## src/rtl/cache_refill_unit_if.sv

```systemverilog
// +--------------------------------------------------------------------------+
// | Interfaces : cache_refill_req_if, cache_refill_mem_if                     |
// | Purpose    : Bundles for cache_refill_unit.                               |
// |              cache_refill_req_if - cache-side request/response channel    |
// |                master = cache (or arbiter), slave = refill unit           |
// |                req_valid/req_ready handshake, req_tag/index/offset,       |
// |                req_cached/req_wr/req_wdata/req_wstrb,                     |
// |                resp_valid pulse, resp_line (refilled line), resp_word     |
// |              cache_refill_mem_if - SRAM-like memory bus                   |
// |                master = refill unit, slave = memory bridge                |
// |                mem_req/mem_wr/mem_addr/mem_wdata/mem_wstrb,               |
// |                mem_addr_ok, mem_data_ok, mem_rdata                        |
// | Revision   : 1.0 - initial release                                        |
// +--------------------------------------------------------------------------+
`default_nettype none

interface cache_refill_req_if #(
    parameter int TAG_W   = 20,
    parameter int INDEX_W = 8,
    parameter int OFF_W   = 4
);
    localparam int LINE_W = 8 * (2 ** OFF_W);

    logic               req_valid;
    logic               req_ready;
    logic [TAG_W-1:0]   req_tag;
    logic [INDEX_W-1:0] req_index;
    logic [OFF_W-1:0]   req_offset;
    logic               req_cached;
    logic               req_wr;
    logic [31:0]        req_wdata;
    logic [3:0]         req_wstrb;
    logic               resp_valid;
    logic [LINE_W-1:0]  resp_line;
    logic [31:0]        resp_word;

    modport master (
        output req_valid, req_tag, req_index, req_offset, req_cached,
               req_wr, req_wdata, req_wstrb,
        input  req_ready, resp_valid, resp_line, resp_word
    );

    modport slave (
        input  req_valid, req_tag, req_index, req_offset, req_cached,
               req_wr, req_wdata, req_wstrb,
        output req_ready, resp_valid, resp_line, resp_word
    );
endinterface

interface cache_refill_mem_if;
    logic        mem_req;
    logic        mem_wr;
    logic [31:0] mem_addr;
    logic [31:0] mem_wdata;
    logic [3:0]  mem_wstrb;
    logic        mem_addr_ok;
    logic        mem_data_ok;
    logic [31:0] mem_rdata;

    modport master (
        output mem_req, mem_wr, mem_addr, mem_wdata, mem_wstrb,
        input  mem_addr_ok, mem_data_ok, mem_rdata
    );

    modport slave (
        input  mem_req, mem_wr, mem_addr, mem_wdata, mem_wstrb,
        output mem_addr_ok, mem_data_ok, mem_rdata
    );
endinterface

`default_nettype wire

```

## src/rtl/cache_refill_unit.sv

```systemverilog
// +--------------------------------------------------------------------------+
// | Module   : cache_refill_unit                                             |
// | Purpose  : Memory-side refill engine. Takes a cache miss/uncached request |
// |            split into tag/index/offset, rebuilds the physical address    |
// |            and runs it over an SRAM-like req/addr_ok/data_ok bus.        |
// |            Cached requests refill a whole line one word per beat;        |
// |            uncached requests perform a single word read or write.        |
// | Ports    : clk      - clock, rising edge                                 |
// |            rst      - asynchronous active-high reset                     |
// |            req_if   - cache-side channel (slave modport)                 |
// |            mem_if   - memory bus (master modport)                        |
// | Options  : `define CRITICAL_WORD_FIRST_EN to start a refill at the word   |
// |            addressed by req_offset and wrap; default order is 0,1,2,3.   |
// | Revision : 1.0 - initial release                                          |
// +--------------------------------------------------------------------------+
`default_nettype none

module cache_refill_unit #(
    parameter int TAG_W   = 20,
    parameter int INDEX_W = 8,
    parameter int OFF_W   = 4
) (
    input wire              clk,
    input wire              rst,
    cache_refill_req_if.slave  req_if,
    cache_refill_mem_if.master mem_if
);
    localparam int WORDS  = 2 ** (OFF_W - 2);
    localparam int BEAT_W = OFF_W - 2;
    localparam int LINE_W = 32 * WORDS;

    typedef enum logic [1:0] {
        S_IDLE = 2'd0,
        S_ADDR = 2'd1,
        S_DATA = 2'd2,
        S_RESP = 2'd3
    } state_e;

    state_e state_q, state_d;

    logic [TAG_W-1:0]   tag_q;
    logic [INDEX_W-1:0] index_q;
    logic [OFF_W-1:0]   offset_q;
    logic               cached_q;
    logic               wr_q;
    logic [31:0]        wdata_q;
    logic [3:0]         wstrb_q;
    logic [BEAT_W-1:0]  beat_q;
    logic [LINE_W-1:0]  line_q;
    logic [31:0]        word_q;

    logic               accept;
    logic [BEAT_W-1:0]  word_sel;
    logic [31:0]        beat_addr;

    assign accept = (state_q == S_IDLE) && req_if.req_valid;

    // beat_q counts completed beats; word_sel maps it to the line slot.
`ifdef CRITICAL_WORD_FIRST_EN
    // Start at the requested word and wrap naturally in BEAT_W bits.
    assign word_sel = offset_q[OFF_W-1:2] + beat_q;
`else
    assign word_sel = beat_q;
`endif

    assign beat_addr = cached_q ? {tag_q, index_q, word_sel, 2'b00}
                                : {tag_q, index_q, offset_q};

    // ---------------------------------------------------------------- FSM
    always_ff @(posedge clk or posedge rst) begin
        if (rst) begin
            state_q <= S_IDLE;
        end else begin
            state_q <= state_d;
        end
    end

    always_comb begin
        state_d = state_q;
        case (state_q)
            S_IDLE: if (req_if.req_valid)     state_d = S_ADDR;
            S_ADDR: if (mem_if.mem_addr_ok)   state_d = S_DATA;
            S_DATA: begin
                if (mem_if.mem_data_ok) begin
                    // Only cached refills loop back for another beat.
                    if (cached_q && !(&beat_q)) state_d = S_ADDR;
                    else                        state_d = S_RESP;
                end
            end
            S_RESP: state_d = S_IDLE;
            default: state_d = S_IDLE;
        endcase
    end

    // ------------------------------------------------------------ outputs
    // Bus outputs are forced to zero outside ADDR so the bus is quiet
    // whenever no address phase is in flight (including straight out of reset).
    always_comb begin
        req_if.req_ready  = (state_q == S_IDLE);
        req_if.resp_valid = (state_q == S_RESP);
        req_if.resp_line  = line_q;
        req_if.resp_word  = word_q;
        mem_if.mem_req    = 1'b0;
        mem_if.mem_wr     = 1'b0;
        mem_if.mem_addr   = 32'h0;
        mem_if.mem_wdata  = 32'h0;
        mem_if.mem_wstrb  = 4'h0;
        if (state_q == S_ADDR) begin
            mem_if.mem_req  = 1'b1;
            mem_if.mem_addr = beat_addr;
            if (!cached_q && wr_q) begin
                mem_if.mem_wr    = 1'b1;
                mem_if.mem_wdata = wdata_q;
                mem_if.mem_wstrb = wstrb_q;
            end
        end
    end

    // ----------------------------------------------------------- datapath
    always_ff @(posedge clk or posedge rst) begin
        if (rst) begin
            tag_q    <= '0;
            index_q  <= '0;
            offset_q <= '0;
            cached_q <= 1'b0;
            wr_q     <= 1'b0;
            wdata_q  <= 32'h0;
            wstrb_q  <= 4'h0;
            beat_q   <= '0;
            line_q   <= '0;
            word_q   <= 32'h0;
        end else begin
            if (accept) begin
                tag_q    <= req_if.req_tag;
                index_q  <= req_if.req_index;
                offset_q <= req_if.req_offset;
                cached_q <= req_if.req_cached;
                wr_q     <= req_if.req_wr;
                wdata_q  <= req_if.req_wdata;
                wstrb_q  <= req_if.req_wstrb;
                beat_q   <= '0;
            end
            // data_ok is only honoured in DATA, so a pulse that coincides
            // with addr_ok (still in ADDR) never completes a beat.
            if ((state_q == S_DATA) && mem_if.mem_data_ok) begin
                if (cached_q) begin
                    line_q[{word_sel, 5'd0} +: 32] <= mem_if.mem_rdata;
                    beat_q <= beat_q + 1'b1;
                end else if (!wr_q) begin
                    word_q <= mem_if.mem_rdata;
                end
            end
        end
    end

endmodule

`default_nettype wire
```

## src/flat_wrapper.sv

```systemverilog
// flat-port wrapper written by rule: the top's interface ports become plain ports
module cache_refill_unit_flat 
#(
    parameter int TAG_W   = 20,
    parameter int INDEX_W = 8,
    parameter int OFF_W   = 4
)
  (clk, rst, req_if_req_valid, req_if_req_tag, req_if_req_index, req_if_req_offset, req_if_req_cached, req_if_req_wr, req_if_req_wdata, req_if_req_wstrb, req_if_req_ready, req_if_resp_valid, req_if_resp_line, req_if_resp_word, mem_if_mem_req, mem_if_mem_wr, mem_if_mem_addr, mem_if_mem_wdata, mem_if_mem_wstrb, mem_if_mem_addr_ok, mem_if_mem_data_ok, mem_if_mem_rdata);
  cache_refill_req_if #(.TAG_W(TAG_W), .INDEX_W(INDEX_W), .OFF_W(OFF_W)) req_if_i ();
  cache_refill_mem_if mem_if_i ();
  input wire clk;
  input wire rst;
  input wire logic [$bits(req_if_i.req_valid)-1:0] req_if_req_valid;
  input wire logic [$bits(req_if_i.req_tag)-1:0] req_if_req_tag;
  input wire logic [$bits(req_if_i.req_index)-1:0] req_if_req_index;
  input wire logic [$bits(req_if_i.req_offset)-1:0] req_if_req_offset;
  input wire logic [$bits(req_if_i.req_cached)-1:0] req_if_req_cached;
  input wire logic [$bits(req_if_i.req_wr)-1:0] req_if_req_wr;
  input wire logic [$bits(req_if_i.req_wdata)-1:0] req_if_req_wdata;
  input wire logic [$bits(req_if_i.req_wstrb)-1:0] req_if_req_wstrb;
  output wire logic [$bits(req_if_i.req_ready)-1:0] req_if_req_ready;
  output wire logic [$bits(req_if_i.resp_valid)-1:0] req_if_resp_valid;
  output wire logic [$bits(req_if_i.resp_line)-1:0] req_if_resp_line;
  output wire logic [$bits(req_if_i.resp_word)-1:0] req_if_resp_word;
  output wire logic [$bits(mem_if_i.mem_req)-1:0] mem_if_mem_req;
  output wire logic [$bits(mem_if_i.mem_wr)-1:0] mem_if_mem_wr;
  output wire logic [$bits(mem_if_i.mem_addr)-1:0] mem_if_mem_addr;
  output wire logic [$bits(mem_if_i.mem_wdata)-1:0] mem_if_mem_wdata;
  output wire logic [$bits(mem_if_i.mem_wstrb)-1:0] mem_if_mem_wstrb;
  input wire logic [$bits(mem_if_i.mem_addr_ok)-1:0] mem_if_mem_addr_ok;
  input wire logic [$bits(mem_if_i.mem_data_ok)-1:0] mem_if_mem_data_ok;
  input wire logic [$bits(mem_if_i.mem_rdata)-1:0] mem_if_mem_rdata;
  assign req_if_i.req_valid = req_if_req_valid;
  assign req_if_i.req_tag = req_if_req_tag;
  assign req_if_i.req_index = req_if_req_index;
  assign req_if_i.req_offset = req_if_req_offset;
  assign req_if_i.req_cached = req_if_req_cached;
  assign req_if_i.req_wr = req_if_req_wr;
  assign req_if_i.req_wdata = req_if_req_wdata;
  assign req_if_i.req_wstrb = req_if_req_wstrb;
  assign req_if_req_ready = req_if_i.req_ready;
  assign req_if_resp_valid = req_if_i.resp_valid;
  assign req_if_resp_line = req_if_i.resp_line;
  assign req_if_resp_word = req_if_i.resp_word;
  assign mem_if_mem_req = mem_if_i.mem_req;
  assign mem_if_mem_wr = mem_if_i.mem_wr;
  assign mem_if_mem_addr = mem_if_i.mem_addr;
  assign mem_if_mem_wdata = mem_if_i.mem_wdata;
  assign mem_if_mem_wstrb = mem_if_i.mem_wstrb;
  assign mem_if_i.mem_addr_ok = mem_if_mem_addr_ok;
  assign mem_if_i.mem_data_ok = mem_if_mem_data_ok;
  assign mem_if_i.mem_rdata = mem_if_mem_rdata;
  cache_refill_unit #(.TAG_W(TAG_W), .INDEX_W(INDEX_W), .OFF_W(OFF_W)) u_core (.clk(clk), .rst(rst), .req_if(req_if_i), .mem_if(mem_if_i));
endmodule
```

## config.mk

```make
export PLATFORM = ihp-sg13g2
export DESIGN_NAME = cache_refill_unit_flat
export DESIGN_NICKNAME = d
export VERILOG_FILES = /design/src/rtl/cache_refill_unit_if.sv /design/src/rtl/cache_refill_unit.sv /design/src/flat_wrapper.sv
export SDC_FILE = /design/constraint.sdc
export NUM_CORES = 1
export LEC_CHECK = 0
export BUFFER_PORTS_ARGS = -buffer_cell sg13g2_buf_2
export CAP_MARGIN = 10
export CORE_MARGIN = 22
export CORE_UTILIZATION = 46
export CTS_CLUSTER_DIAMETER = 150
export DETAILED_ROUTE_END_ITERATION = 12
export PLACE_DENSITY = 0.78
export SETUP_SLACK_MARGIN = 0.05
export SYNTH_ARGS = -nofsm -noshare
export SYNTH_HDL_FRONTEND = slang
export SYNTH_SLANG_ARGS = --single-unit
```

## constraint.sdc

```tcl
create_clock -name clk -period 4.7 [get_ports clk]
set_input_delay 0.705 -clock clk [delete_from_list [all_inputs] [get_ports clk]]
set_output_delay 0.705 -clock clk [all_outputs]
set_load 0.005 [all_outputs]
```

After elaboration in Yosys (flattened, before gate mapping)
Index checks and enable logic that the tools add are counted.
{"block": "word_totals", "reg_bits": 234, "out_inout_bits": 232, "word_cells": 52, "inputBits": 107}
{"block": "classes", "n_addsub": 2, "muxes": 18, "n_eq_ne": 6, "shift": 2, "n_bitwise": 2, "n_reduce_logical": 11}
{"op": "128-bit bitwise mux", "n": 1}
{"op": "32-bit by 9-bit variable shift with 128-bit output (first input constant)", "n": 1}
{"op": "32-bit by 9-bit variable part select with 128-bit output", "n": 1}
{"op": "32-bit 2-to-1 mux", "n": 3}
{"op": "2-bit 2-to-1 mux", "n": 7}
{"op": "4-bit 2-to-1 mux", "n": 3}
{"op": "7-bit negation with 9-bit output", "n": 1}
{"op": "2-bit case mux with 4 select lines", "n": 1}
{"op": "2-bit != test (second input constant)", "n": 3}
{"op": "3-bit AND reduction", "n": 2}
{"op": "2-bit equality test (second input constant)", "n": 2}
{"op": "1-bit logical AND", "n": 4}
{"op": "2-bit AND reduction", "n": 2}
{"op": "1-bit 2-to-1 mux", "n": 3}
{"op": "2-bit by 1-bit adder with 2-bit output (second input constant)", "n": 1}
{"op": "2-bit by 1-bit equality test with 1-bit output (second input constant)", "n": 1}
{"op": "1-bit zero test", "n": 2}
{"op": "2-bit zero test", "n": 1}
{"op": "1-bit inverter", "n": 2}

Depth between registers and ports, before layout
Gate-level depths: netlist of the first run.
{"block": "logic_depth", "word_depth": 6, "ltp_mapped": 6, "mapped_depth_nobuf": 3}

Worst setup path before layout of the first run
Ideal clock, no wire load.
{"block": "synth_timing", "path_kind": "reg2out", "start": "register u_core.state_q[1]", "end": "output port mem_if_mem_wdata[25]", "path_buffers": 3, "slack_ns": 3.195, "path_stages_with_launch": 7, "required_time_ns": 3.995, "arrival_time_ns": 0.800, "cell_sequence": "dfrbpq_1 buf_8 nand2b_2 nor3_1 buf_2 buf_8 and2_1"}
{"block": "synth_via", "elab_chain_len": 2}
{"item": "from (decl)", "line": "cache_refill_unit.sv:39", "rtl": "state_e state_q, state_d;"}
{"item": "from (signal assigned)", "line": "cache_refill_unit.sv:74", "rtl": "state_q <= state_d;"}
{"item": "2-bit by 1-bit equality test with 1-bit output", "line": "cache_refill_unit.sv:108", "rtl": "if (state_q == S_ADDR) begin"}
{"item": "32-bit 2-to-1 mux", "line": "cache_refill_unit.sv:108"}
{"item": "to (decl)", "line": "flat_wrapper.sv:28", "rtl": "output wire logic [$bits(mem_if_i.mem_wdata)-1:0] mem_if_mem_wdata;"}
Every way passes these cells.

Worst setup path in the final report of the first run
{"block": "layout_timing", "start": "register u_core.state_q[1]", "end": "output port mem_if_mem_wdata[4]"}
The elaborated chain is that of the path after synthesis.

==> results.json, run 1 <==
{
  "synth_cells": 604,
  "grt_pass1_wl_um": 55700,
  "tightest_slew_ps": 1140,
  "numClockSinks": 234,
  "maxCapViolCount": 0,
  "yosys-top-cells-area": "dfrbpq_1, mux2_1, and2_1, buf_8, mux2_2",
  "clock-root-buffer": "buf_8",
  "dieWidth_um": 239,
  "post-cts-setup-buffers": 0,
  "numPlacedInstances": 983,
  "syn2layout_area_growth_pct": 26.0,
  "drc": 0,
  "setup_violations": 0,
  "status": "finished clean",
  "coreArea_mm2": 0.0375,
  "synth_area_mm2": 0.0175,
  "clk-insertion-delay-late_ps": 290,
  "viasPerCell": 5.89,
  "cts_buffer_depth": 3,
  "postCtsHoldBufs": 0,
  "fin_total_pwr_mw": 6.90,
  "io-pin-count": 339,
  "hp-class": "flip-flop to flip-flop",
  "rows": 51,
  "final_nets": 1131,
  "leakage_nw": 1160,
  "start_util_pct": 46.6,
  "gr-total-overflow": 0,
  "crit_fanout": 8,
  "worstSetupEndpointType": "output pin",
  "fanout_violations": 0,
  "final_cells": 1025,
  "io_buffers": 338,
  "grt_pass1_vias": 6752,
  "htree_levels": 3,
  "yosysMostFrequentCell": "dfrbpq_1",
  "post-route-util_pct": 58.7,
  "synth_top_area_cell": "dfrbpq_1",
  "dr.first_iter.drc_count": 218,
  "taps": 0,
  "period_share_pct": 51.8,
  "clkSlewWorstSetupHoldPaths_ps": 30,
  "ant_nets": 0,
  "cp-start-kind": "flip-flop",
  "synthFlopType": "dfrbpq_1",
  "powerDensity_mw_per_mm2": 314,
  "vias": 6035,
  "tns_ps": 0,
  "cts_resized": 0,
  "die_area_mm2": 0.0570,
  "cts_tree": "built",
  "syn_avg_cell_area_um2": 28.9,
  "dr.pass1.iters": 4,
  "grt_util_all_layers_pct": 8.68,
  "routed_wl_um": 38300,
  "numCtsBuffers": 39,
  "cp_data_arrival_time_ps": 1730,
  "drv_slew": 0,
  "ys_types": 28,
  "routedWlPerCell_um": 37.4,
  "fin_worst_skew_ps": 4.81,
  "die-height_um": 239,
  "min_period_ps": 2430,
  "yosysWarningCount": 1,
  "diodes": 0,
  "maxSlewHeadroom_pct": 54.5,
  "place_congestion": 0.626,
  "path_class": "flip-flop to output pin",
  "synth_top_area_share_pct": 65.7,
  "layout-drive-gt1-share_pct": 40.3,
  "hold_violations": 0,
  "ys_seq_area_share_pct": 65.7,
  "cp.required_ps": 3990,
  "synth-seq-cells": 234,
  "rsz0062_at_grt": "no",
  "max_freq_ghz": 0.411,
  "grt_start_max_net_pins": 9,
  "antenna_found_initial": 0,
  "synth_common_cells": "dfrbpq_1, mux2_1, and2_1",
  "syn_nets": 711,
  "hpwl_um": 31000,
  "peakVddDrop_v": 0.00373
}
-- stage by stage --
step                setup WS [ps]  instance area, um2  hold WS (ps)
floorplan                    1780               17500           298
global placement             2090               20300           308
detailed placement           2100               20300           309
CTS                          2220               22000           316
global route                 2070               22000           321
finish                       2270               22000           313
-- cell type report --
class,instances,area (um2)
fillers,1777,15500
repair buffers,416,3630
flip-flops and latches,234,11500
inverters,4,23.6
multi-input cells,329,5170
clock buffers,42,1710
-- kinds of logic after synthesis --
kind of cell / share of synthesized area, %
buffers and inverters: 4.74
DFF: 65.7
and+or+nand+nor: 4.84
muxes: 24.3
AOI/OAI and AO/OA: 0.499
-- flip-flops by register name, summed over array words and instances (netlist names), 2 cells and up --
register and count:
u_core.beat_q 2, u_core.index_q 8, u_core.offset_q 4, u_core.req_if.resp_line 128, u_core.req_if.resp_word 32, u_core.state_q 2
u_core.tag_q 20, u_core.wdata_q 32, u_core.wstrb_q 4
-- critical path, stage by stage (launching register included) --
cell and delay (ps):
dfrbpq_1 220, nand2b_2 170, nor3_1 360, buf_1 240
buf_1 150, buf_1 130, and2_1 110, buf_2 70
-- power breakdown --
part / total, mW / internal, mW / switching [mW]
registers: 3.90 / 3.65 / 0.255
logic: 1.28 / 0.784 / 0.491
clock network: 1.72 / 1.16 / 0.566
total: 6.90 / 5.59 / 1.31
-- layer usage --
metal / routed length, um / up-vias / GRT usage [%]
Metal4: 298 / 0 / 0
Metal5: 0 / - / 0
Metal2: 18900 / 2855 / 19.6
Metal3: 19200 / 52 / 15.5
Metal1: - / 3128 / -
-- final timing paths --
path / end / slack [ps] / from / cells past startpoint
worst min-delay path: u_core.req_if.resp_line[78] / 310 / u_core.req_if.resp_line[78] / 1
worst max register to register: u_core.req_if.resp_line[81] / 2610 / u_core.cached_q / 5
worst min register to register: u_core.req_if.resp_line[78] / 310 / u_core.req_if.resp_line[78] / 1
max in group asynchronous: u_core.req_if.resp_line[33] / 2970 / rst / 6
worst max-delay path: mem_if_mem_wdata[4] / 2270 / u_core.state_q[1] / 7
min in group asynchronous: u_core.req_if.resp_line[53] / 700 / rst / 2
-- placed cells by master (no fill, tap or decap), types with 2 or more instances in the layout --
| cell | count |
|---|---|
| inv_1 | 3 |
| a21o_1 | 2 |
| buf_2 | 339 |
| buf_1 | 77 |
| dfrbpq_1 | 234 |
| nand2b_1 | 3 |
| nand2_1 | 4 |
| mux2_2 | 25 |
| a21oi_1 | 3 |
| nor2_1 | 3 |
| nand2b_2 | 2 |
| buf_16 | 33 |
| nor3_1 | 2 |
| buf_8 | 9 |
| mux2_1 | 206 |
| and2_1 | 68 |
Power figures use the tool's default switching activity.
==> run 2: changes to the inputs <==
ABC_AREA = 1   (was default)
CORE_UTILIZATION = 48   (was 46)
PLACE_DENSITY = 0.79   (was 0.78)
clock period = 2.2 ns   (was 4.7 ns; I/O delays follow)
==> results.json, run 2 <==
{
  "status": "finished clean",
  "peakVddDrop_v": 0.0144,
  "post-cts-setup-buffers": 0,
  "start_util_pct": 49.1,
  "ys_seq_area_share_pct": 59.3,
  "cp_data_arrival_time_ps": 1420,
  "p_int_mw": 13.2,
  "dieWidth_um": 245,
  "critPathSlowestCell": "dfrbpq_1",
  "postCtsHoldBufs": 0,
  "worstSetupEndpointType": "output pin",
  "diodes": 0,
  "hp-class": "primary input to flip-flop",
  "endpoint": "mem_if_mem_addr[31]",
  "synth_area_mm2": 0.0193,
  "fin_worst_skew_ps": 5.41,
  "yosysMostFrequentCell": "nand2_2",
  "gr-total-overflow": 0,
  "combinationalPowerShare_pct": 23.5,
  "grt_start_max_net_pins": 9,
  "final_nets": 1528,
  "path_buf_inv": 6,
  "clk-insertion-delay-late_ps": 290,
  "cts_tree": "built",
  "hold_violations": 0,
  "largest_reg_flops": 128,
  "startpoint": "u_core.state_q[0]",
  "antenna_found_initial": 0,
  "coreArea_mm2": 0.0393,
  "drc": 0,
  "leakage_nw": 1160,
  "syn2layout_area_growth_pct": 24.2,
  "io-pin-count": 339,
  "vias": 7944,
  "synth_top_area_share_pct": 59.3,
  "reg2reg_from": "u_core.state_q[1]",
  "synth_comb_area_leader": "simple AND/OR/NAND/NOR gates",
  "drv_slew": 0,
  "max_freq_ghz": 0.572,
  "cp_slowest_stage_delay_ps": 210,
  "maxCapViolCount": 0,
  "numClockSinks": 234,
  "post_dp_cell_area_mm2": 0.0223,
  "period_share_pct": 79.5,
  "dr.first_iter.drc_count": 380,
  "ff2ff_path_depth": 7,
  "synthFlopType": "dfrbpq_1",
  "yosys-top-cells-area": "dfrbpq_1, nand2_2, mux2_1, nand2_1, nand3_1",
  "numCtsBuffers": 39,
  "sequentialPowerShare_pct": 54.7,
  "htree_levels": 3,
  "io_buffers": 338,
  "crit_fanout": 8,
  "place_congestion": 0.624,
  "ant_nets": 0,
  "cp-start-kind": "flip-flop",
  "yosysWarningCount": 1,
  "taps": 0,
  "synth_common_cells": "nand2_2, dfrbpq_1, nand2_1",
  "viasPerCell": 5.59,
  "final_area_mm2": 0.0240,
  "cts_resized": 0,
  "mostFrequentLayoutCell": "buf_2",
  "clock-root-buffer": "buf_8",
  "critPathTopFamily": "buffers and inverters",
  "hpwl_um": 36400,
  "tightest_slew_ps": 325,
  "grt_pass1_wl_um": 66200,
  "path_cells": "inv_2 -> nor2_2 -> inv_2 -> buf_1 -> buf_1 -> buf_1 -> nor2b_1 -> buf_2",
  "layout-drive-gt1-share_pct": 45.4,
  "path_depth": 8,
  "tns_ps": 0,
  "muxShareOfSynthArea_pct": 6.01,
  "rsz0062_at_grt": "no",
  "clock_power_share_pct": 21.7,
  "synth_cells": 980,
  "die_area_mm2": 0.0598,
  "p_sw_mw": 3.91,
  "routedWlPerCell_um": 31.8,
  "dr.pass1.iters": 4,
  "synth-simple-area-share_pct": 25.9,
  "rows": 52,
  "ys_types": 22,
  "synth-seq-cells": 234,
  "setup_violations": 0,
  "cp.required_ps": 1870,
  "routed_wl_um": 45300,
  "clkSlewWorstSetupHoldPaths_ps": 20,
  "min_period_ps": 1750,
  "grt_pass1_vias": 8502,
  "maxSlewHeadroom_pct": 87.0,
  "crit_top_cell": "buf_1",
  "p_sw_share_pct": 22.8,
  "grt_util_all_layers_pct": 9.88,
  "most-common-layout-cells": "buf_2, nand2_2, dfrbpq_1, nand2_1, buf_1",
  "synth_top_area_cell": "dfrbpq_1",
  "synth_xor_area_share_pct": 0,
  "path_class": "flip-flop to output pin",
  "die-height_um": 245,
  "synth_compound_area_share_pct": 1.93,
  "timing.rr.end": "u_core.req_if.resp_line[121]",
  "fanout_violations": 0,
  "cts_buffer_depth": 3,
  "powerDensity_mw_per_mm2": 714,
  "syn_avg_cell_area_um2": 19.7,
  "fillers": 1939,
  "syn_nets": 1087,
  "reg2reg_slack_ps": 600
}
## run 2: worst min-delay path by stage
stage / startpoint / end / cells after the start
CTS: req_if_req_wdata[30] / u_core.wdata_q[30] / 3
global route: req_if_req_wstrb[2] / u_core.wstrb_q[2] / 3
global placement: u_core.req_if.resp_line[19] / u_core.req_if.resp_line[19] / 2
finish: req_if_req_wdata[30] / u_core.wdata_q[30] / 3
detailed placement: u_core.req_if.resp_line[29] / u_core.req_if.resp_line[29] / 2
floorplan: u_core.wdata_q[29] / u_core.wdata_q[29] / 2
## run 2: layout make-up
cell class,instances,area (um2),area share (%)
inverter,53,301,1.26
sequential,234,11500,47.8
multi-input combinational,633,6540,27.3
clock buffer,42,1710,7.12
timing repair buffer,460,3980,16.6
## run 2: power groups by stage
stage	Combinational [mW]	Sequential [mW]	Clock, mW
floorplan	2.26	9.22	0
global placement	3.97	9.37	0
detailed placement	4.10	9.39	0
CTS	4.10	9.38	3.75
global route	4.43	9.53	3.90
finish	4.03	9.37	3.72
## run 2: layer usage
| layer | vias to the layer above | GRT usage, % | part of all wire, % | wire (um) |
|---|---|---|---|---|
| Metal3 | 104 | 16.8 | 48 | 21600 |
| Metal4 | 0 | 0.0886 | 2.2 | 982 |
| Metal2 | 3679 | 23.3 | 50 | 22600 |
| Metal5 | - | 0 | 0 | 0 |
| Metal1 | 4161 | - | - | - |
## run 2: kinds of logic after synthesis
family | count (synthesis)
simple gates | 528
flops | 234
buf+inv | 113
mux | 64
compound gates | 41
## run 2: per-stage QoR
stage / utilization [%] / worst slack, ps / hold slack, ps / cells / power [mW]
2_1_floorplan: - / 633 / 269 / 980 / 11.5
3_3_place_gp: 56.7 / 563 / 276 / 1380 / 13.3
3_5_place_dp: 56.7 / 498 / 278 / 1380 / 13.5
4_1_cts: 61.0 / 416 / 200 / 1422 / 17.2
5_1_grt: 61.0 / 262 / 201 / 1422 / 17.9
6_report: 61.0 / 452 / 226 / 1422 / 17.1
## run 2: worst min-delay path: cells and delay by family
kind | cells | cell delay, ps
and+or+nand+nor | 1 | 30
AOI/OAI and AO/OA | 1 | 30
buffers and inverters | 1 | 50
==> run 3: changes to the inputs <==
CORE_UTILIZATION = 53   (was 48)
PLACE_DENSITY = 0.83   (was 0.79)
clock period = 1.72 ns   (was 2.2 ns; I/O delays follow)
==> results.json, run 3 (synthesis gave the netlist of run 2 again) <==
{
  "crit_fanout": 7,
  "peakVddDrop_v": 0.0304,
  "die_area_mm2": 0.0552,
  "io-pin-count": 339,
  "dr.first_iter.drc_count": 335,
  "clkSlewWorstSetupHoldPaths_ps": 30,
  "path_cells": "inv_2 -> nand2_1 -> nor2_2 -> inv_2 -> buf_2 -> nor2b_1 -> buf_2",
  "diodes": 0,
  "grt-busiest-layer": "Metal2",
  "coreArea_mm2": 0.0360,
  "numPlacedInstances": 1401,
  "tightest_slew_ps": 249,
  "fillers": 1636,
  "grt_util_metal2_pct": 26.1,
  "mostFrequentLayoutCell": "buf_2",
  "fanout_violations": 0,
  "hold_violations": 0,
  "hpwl_um": 36600,
  "fin_worst_skew_ps": 8.08,
  "worstSetupEndpointType": "output pin",
  "gr-total-overflow": 0,
  "critPathSlowestCell": "dfrbpq_1",
  "powerDensity_mw_per_mm2": 905,
  "max_freq_ghz": 0.662,
  "cp.required_ps": 1460,
  "setup_violations": 0,
  "place_congestion": 0.624,
  "start_util_pct": 53.6,
  "maxCapViolCount": 0,
  "cp_slowest_stage_delay_ps": 240,
  "path_class": "flip-flop to output pin",
  "grt_pass1_vias": 8421,
  "status": "finished clean",
  "cp_data_arrival_time_ps": 1250,
  "drc": 0,
  "htree_levels": 3,
  "min_period_ps": 1510,
  "clock-root-buffer": "buf_8",
  "vias": 7919,
  "leakage_nw": 943,
  "routedWlPerCell_um": 31.2,
  "taps": 0,
  "routed_wl_um": 45000,
  "dr.pass1.iters": 4,
  "most-common-layout-cells": "buf_2, nand2_2, dfrbpq_1, nand2_1, buf_1",
  "cts_tree": "built",
  "final_nets": 1550,
  "grt_util_all_layers_pct": 10.6,
  "die-height_um": 235,
  "tns_ps": 0,
  "postCtsHoldBufs": 0,
  "grt_start_max_net_pins": 9,
  "cts_buffer_depth": 3,
  "layout-drive-gt1-share_pct": 46.6,
  "maxSlewHeadroom_pct": 90.1,
  "antenna_found_initial": 0,
  "period_share_pct": 87.9,
  "rsz0062_at_grt": "no",
  "io_buffers": 338,
  "numCtsBuffers": 39,
  "drv_slew": 0,
  "use_metal3_pct": 17.2,
  "cp-start-kind": "flip-flop",
  "final_cells": 1444,
  "largest_reg_flops": 128,
  "grt_pass1_wl_um": 66000,
  "grt_use_metal4_pct": 0,
  "hp-class": "primary input to flip-flop",
  "numClockSinks": 234,
  "syn2layout_area_growth_pct": 25.8,
  "clk-insertion-delay-late_ps": 290,
  "ant_nets": 0,
  "viasPerCell": 5.48,
  "rows": 50,
  "dieWidth_um": 235
}
run 3: stage by stage:
step	total power, mW	cell area, um2	hold WS [ps]	worst slack, ps	util, %
finish	22.0	24300	153	209	67.5
global route	22.9	24300	126	64.5	67.5
CTS	22.1	24300	128	95.5	67.4
detailed placement	17.3	22600	279	244	62.7
global placement	17.1	22600	276	341	62.7
floorplan	14.7	19300	269	225	-
run 3: layout make-up:
class,instances,area (um2),area share (%)
flip-flops and latches,234,11500,47.2
multi-input cells,633,6540,26.9
repair buffers,482,4290,17.6
clock buffers,42,1710,7.03
inverters,53,301,1.24
run 3: worst max-delay path, delay by kind of cell (launching register included):
family | cells | cell delay [ps]
buffers and inverters | 4 | 460
flip-flops | 1 | 240
AND/OR/NAND/NOR | 3 | 270
run 3: power breakdown:
| part | internal [mW] | switching (mW) |
|---|---|---|
| clock | 3.17 | 1.58 |
| combinational | 2.82 | 2.46 |
| sequential | 11.0 | 0.986 |
| total | 17.0 | 5.02 |
run 3: what timing repair did:
| item | 4_1_cts | 5_1_grt |
|---|---|---|
| endpoints found under the setup margin | 0 | 27 |
| gates resized for setup | 0 | 3 |
| setup buffers | 0 | 1 |
run 3: routing by layer:
layer | wire length (um) | part of all wire, %
Metal2 | 23800 | 53
Metal3 | 20700 | 46
Metal4 | 527 | 1.2
Metal5 | 0 | 0
run 3: worst paths after layout:
kind / start / to / slack [ps] / cells past startpoint
worst max-delay path: u_core.cached_q / mem_if_mem_wdata[26] / 210 / 7
worst min-delay path: req_if_req_wstrb[0] / u_core.wstrb_q[0] / 150 / 3
worst max register to register: u_core.state_q[1] / u_core.req_if.resp_word[13] / 280 / 7
worst min register to register: u_core.req_if.resp_line[106] / u_core.req_if.resp_line[106] / 280 / 2
max in group asynchronous: rst / u_core.req_if.resp_word[15] / 900 / 5
min in group asynchronous: rst / u_core.req_if.resp_word[31] / 220 / 2
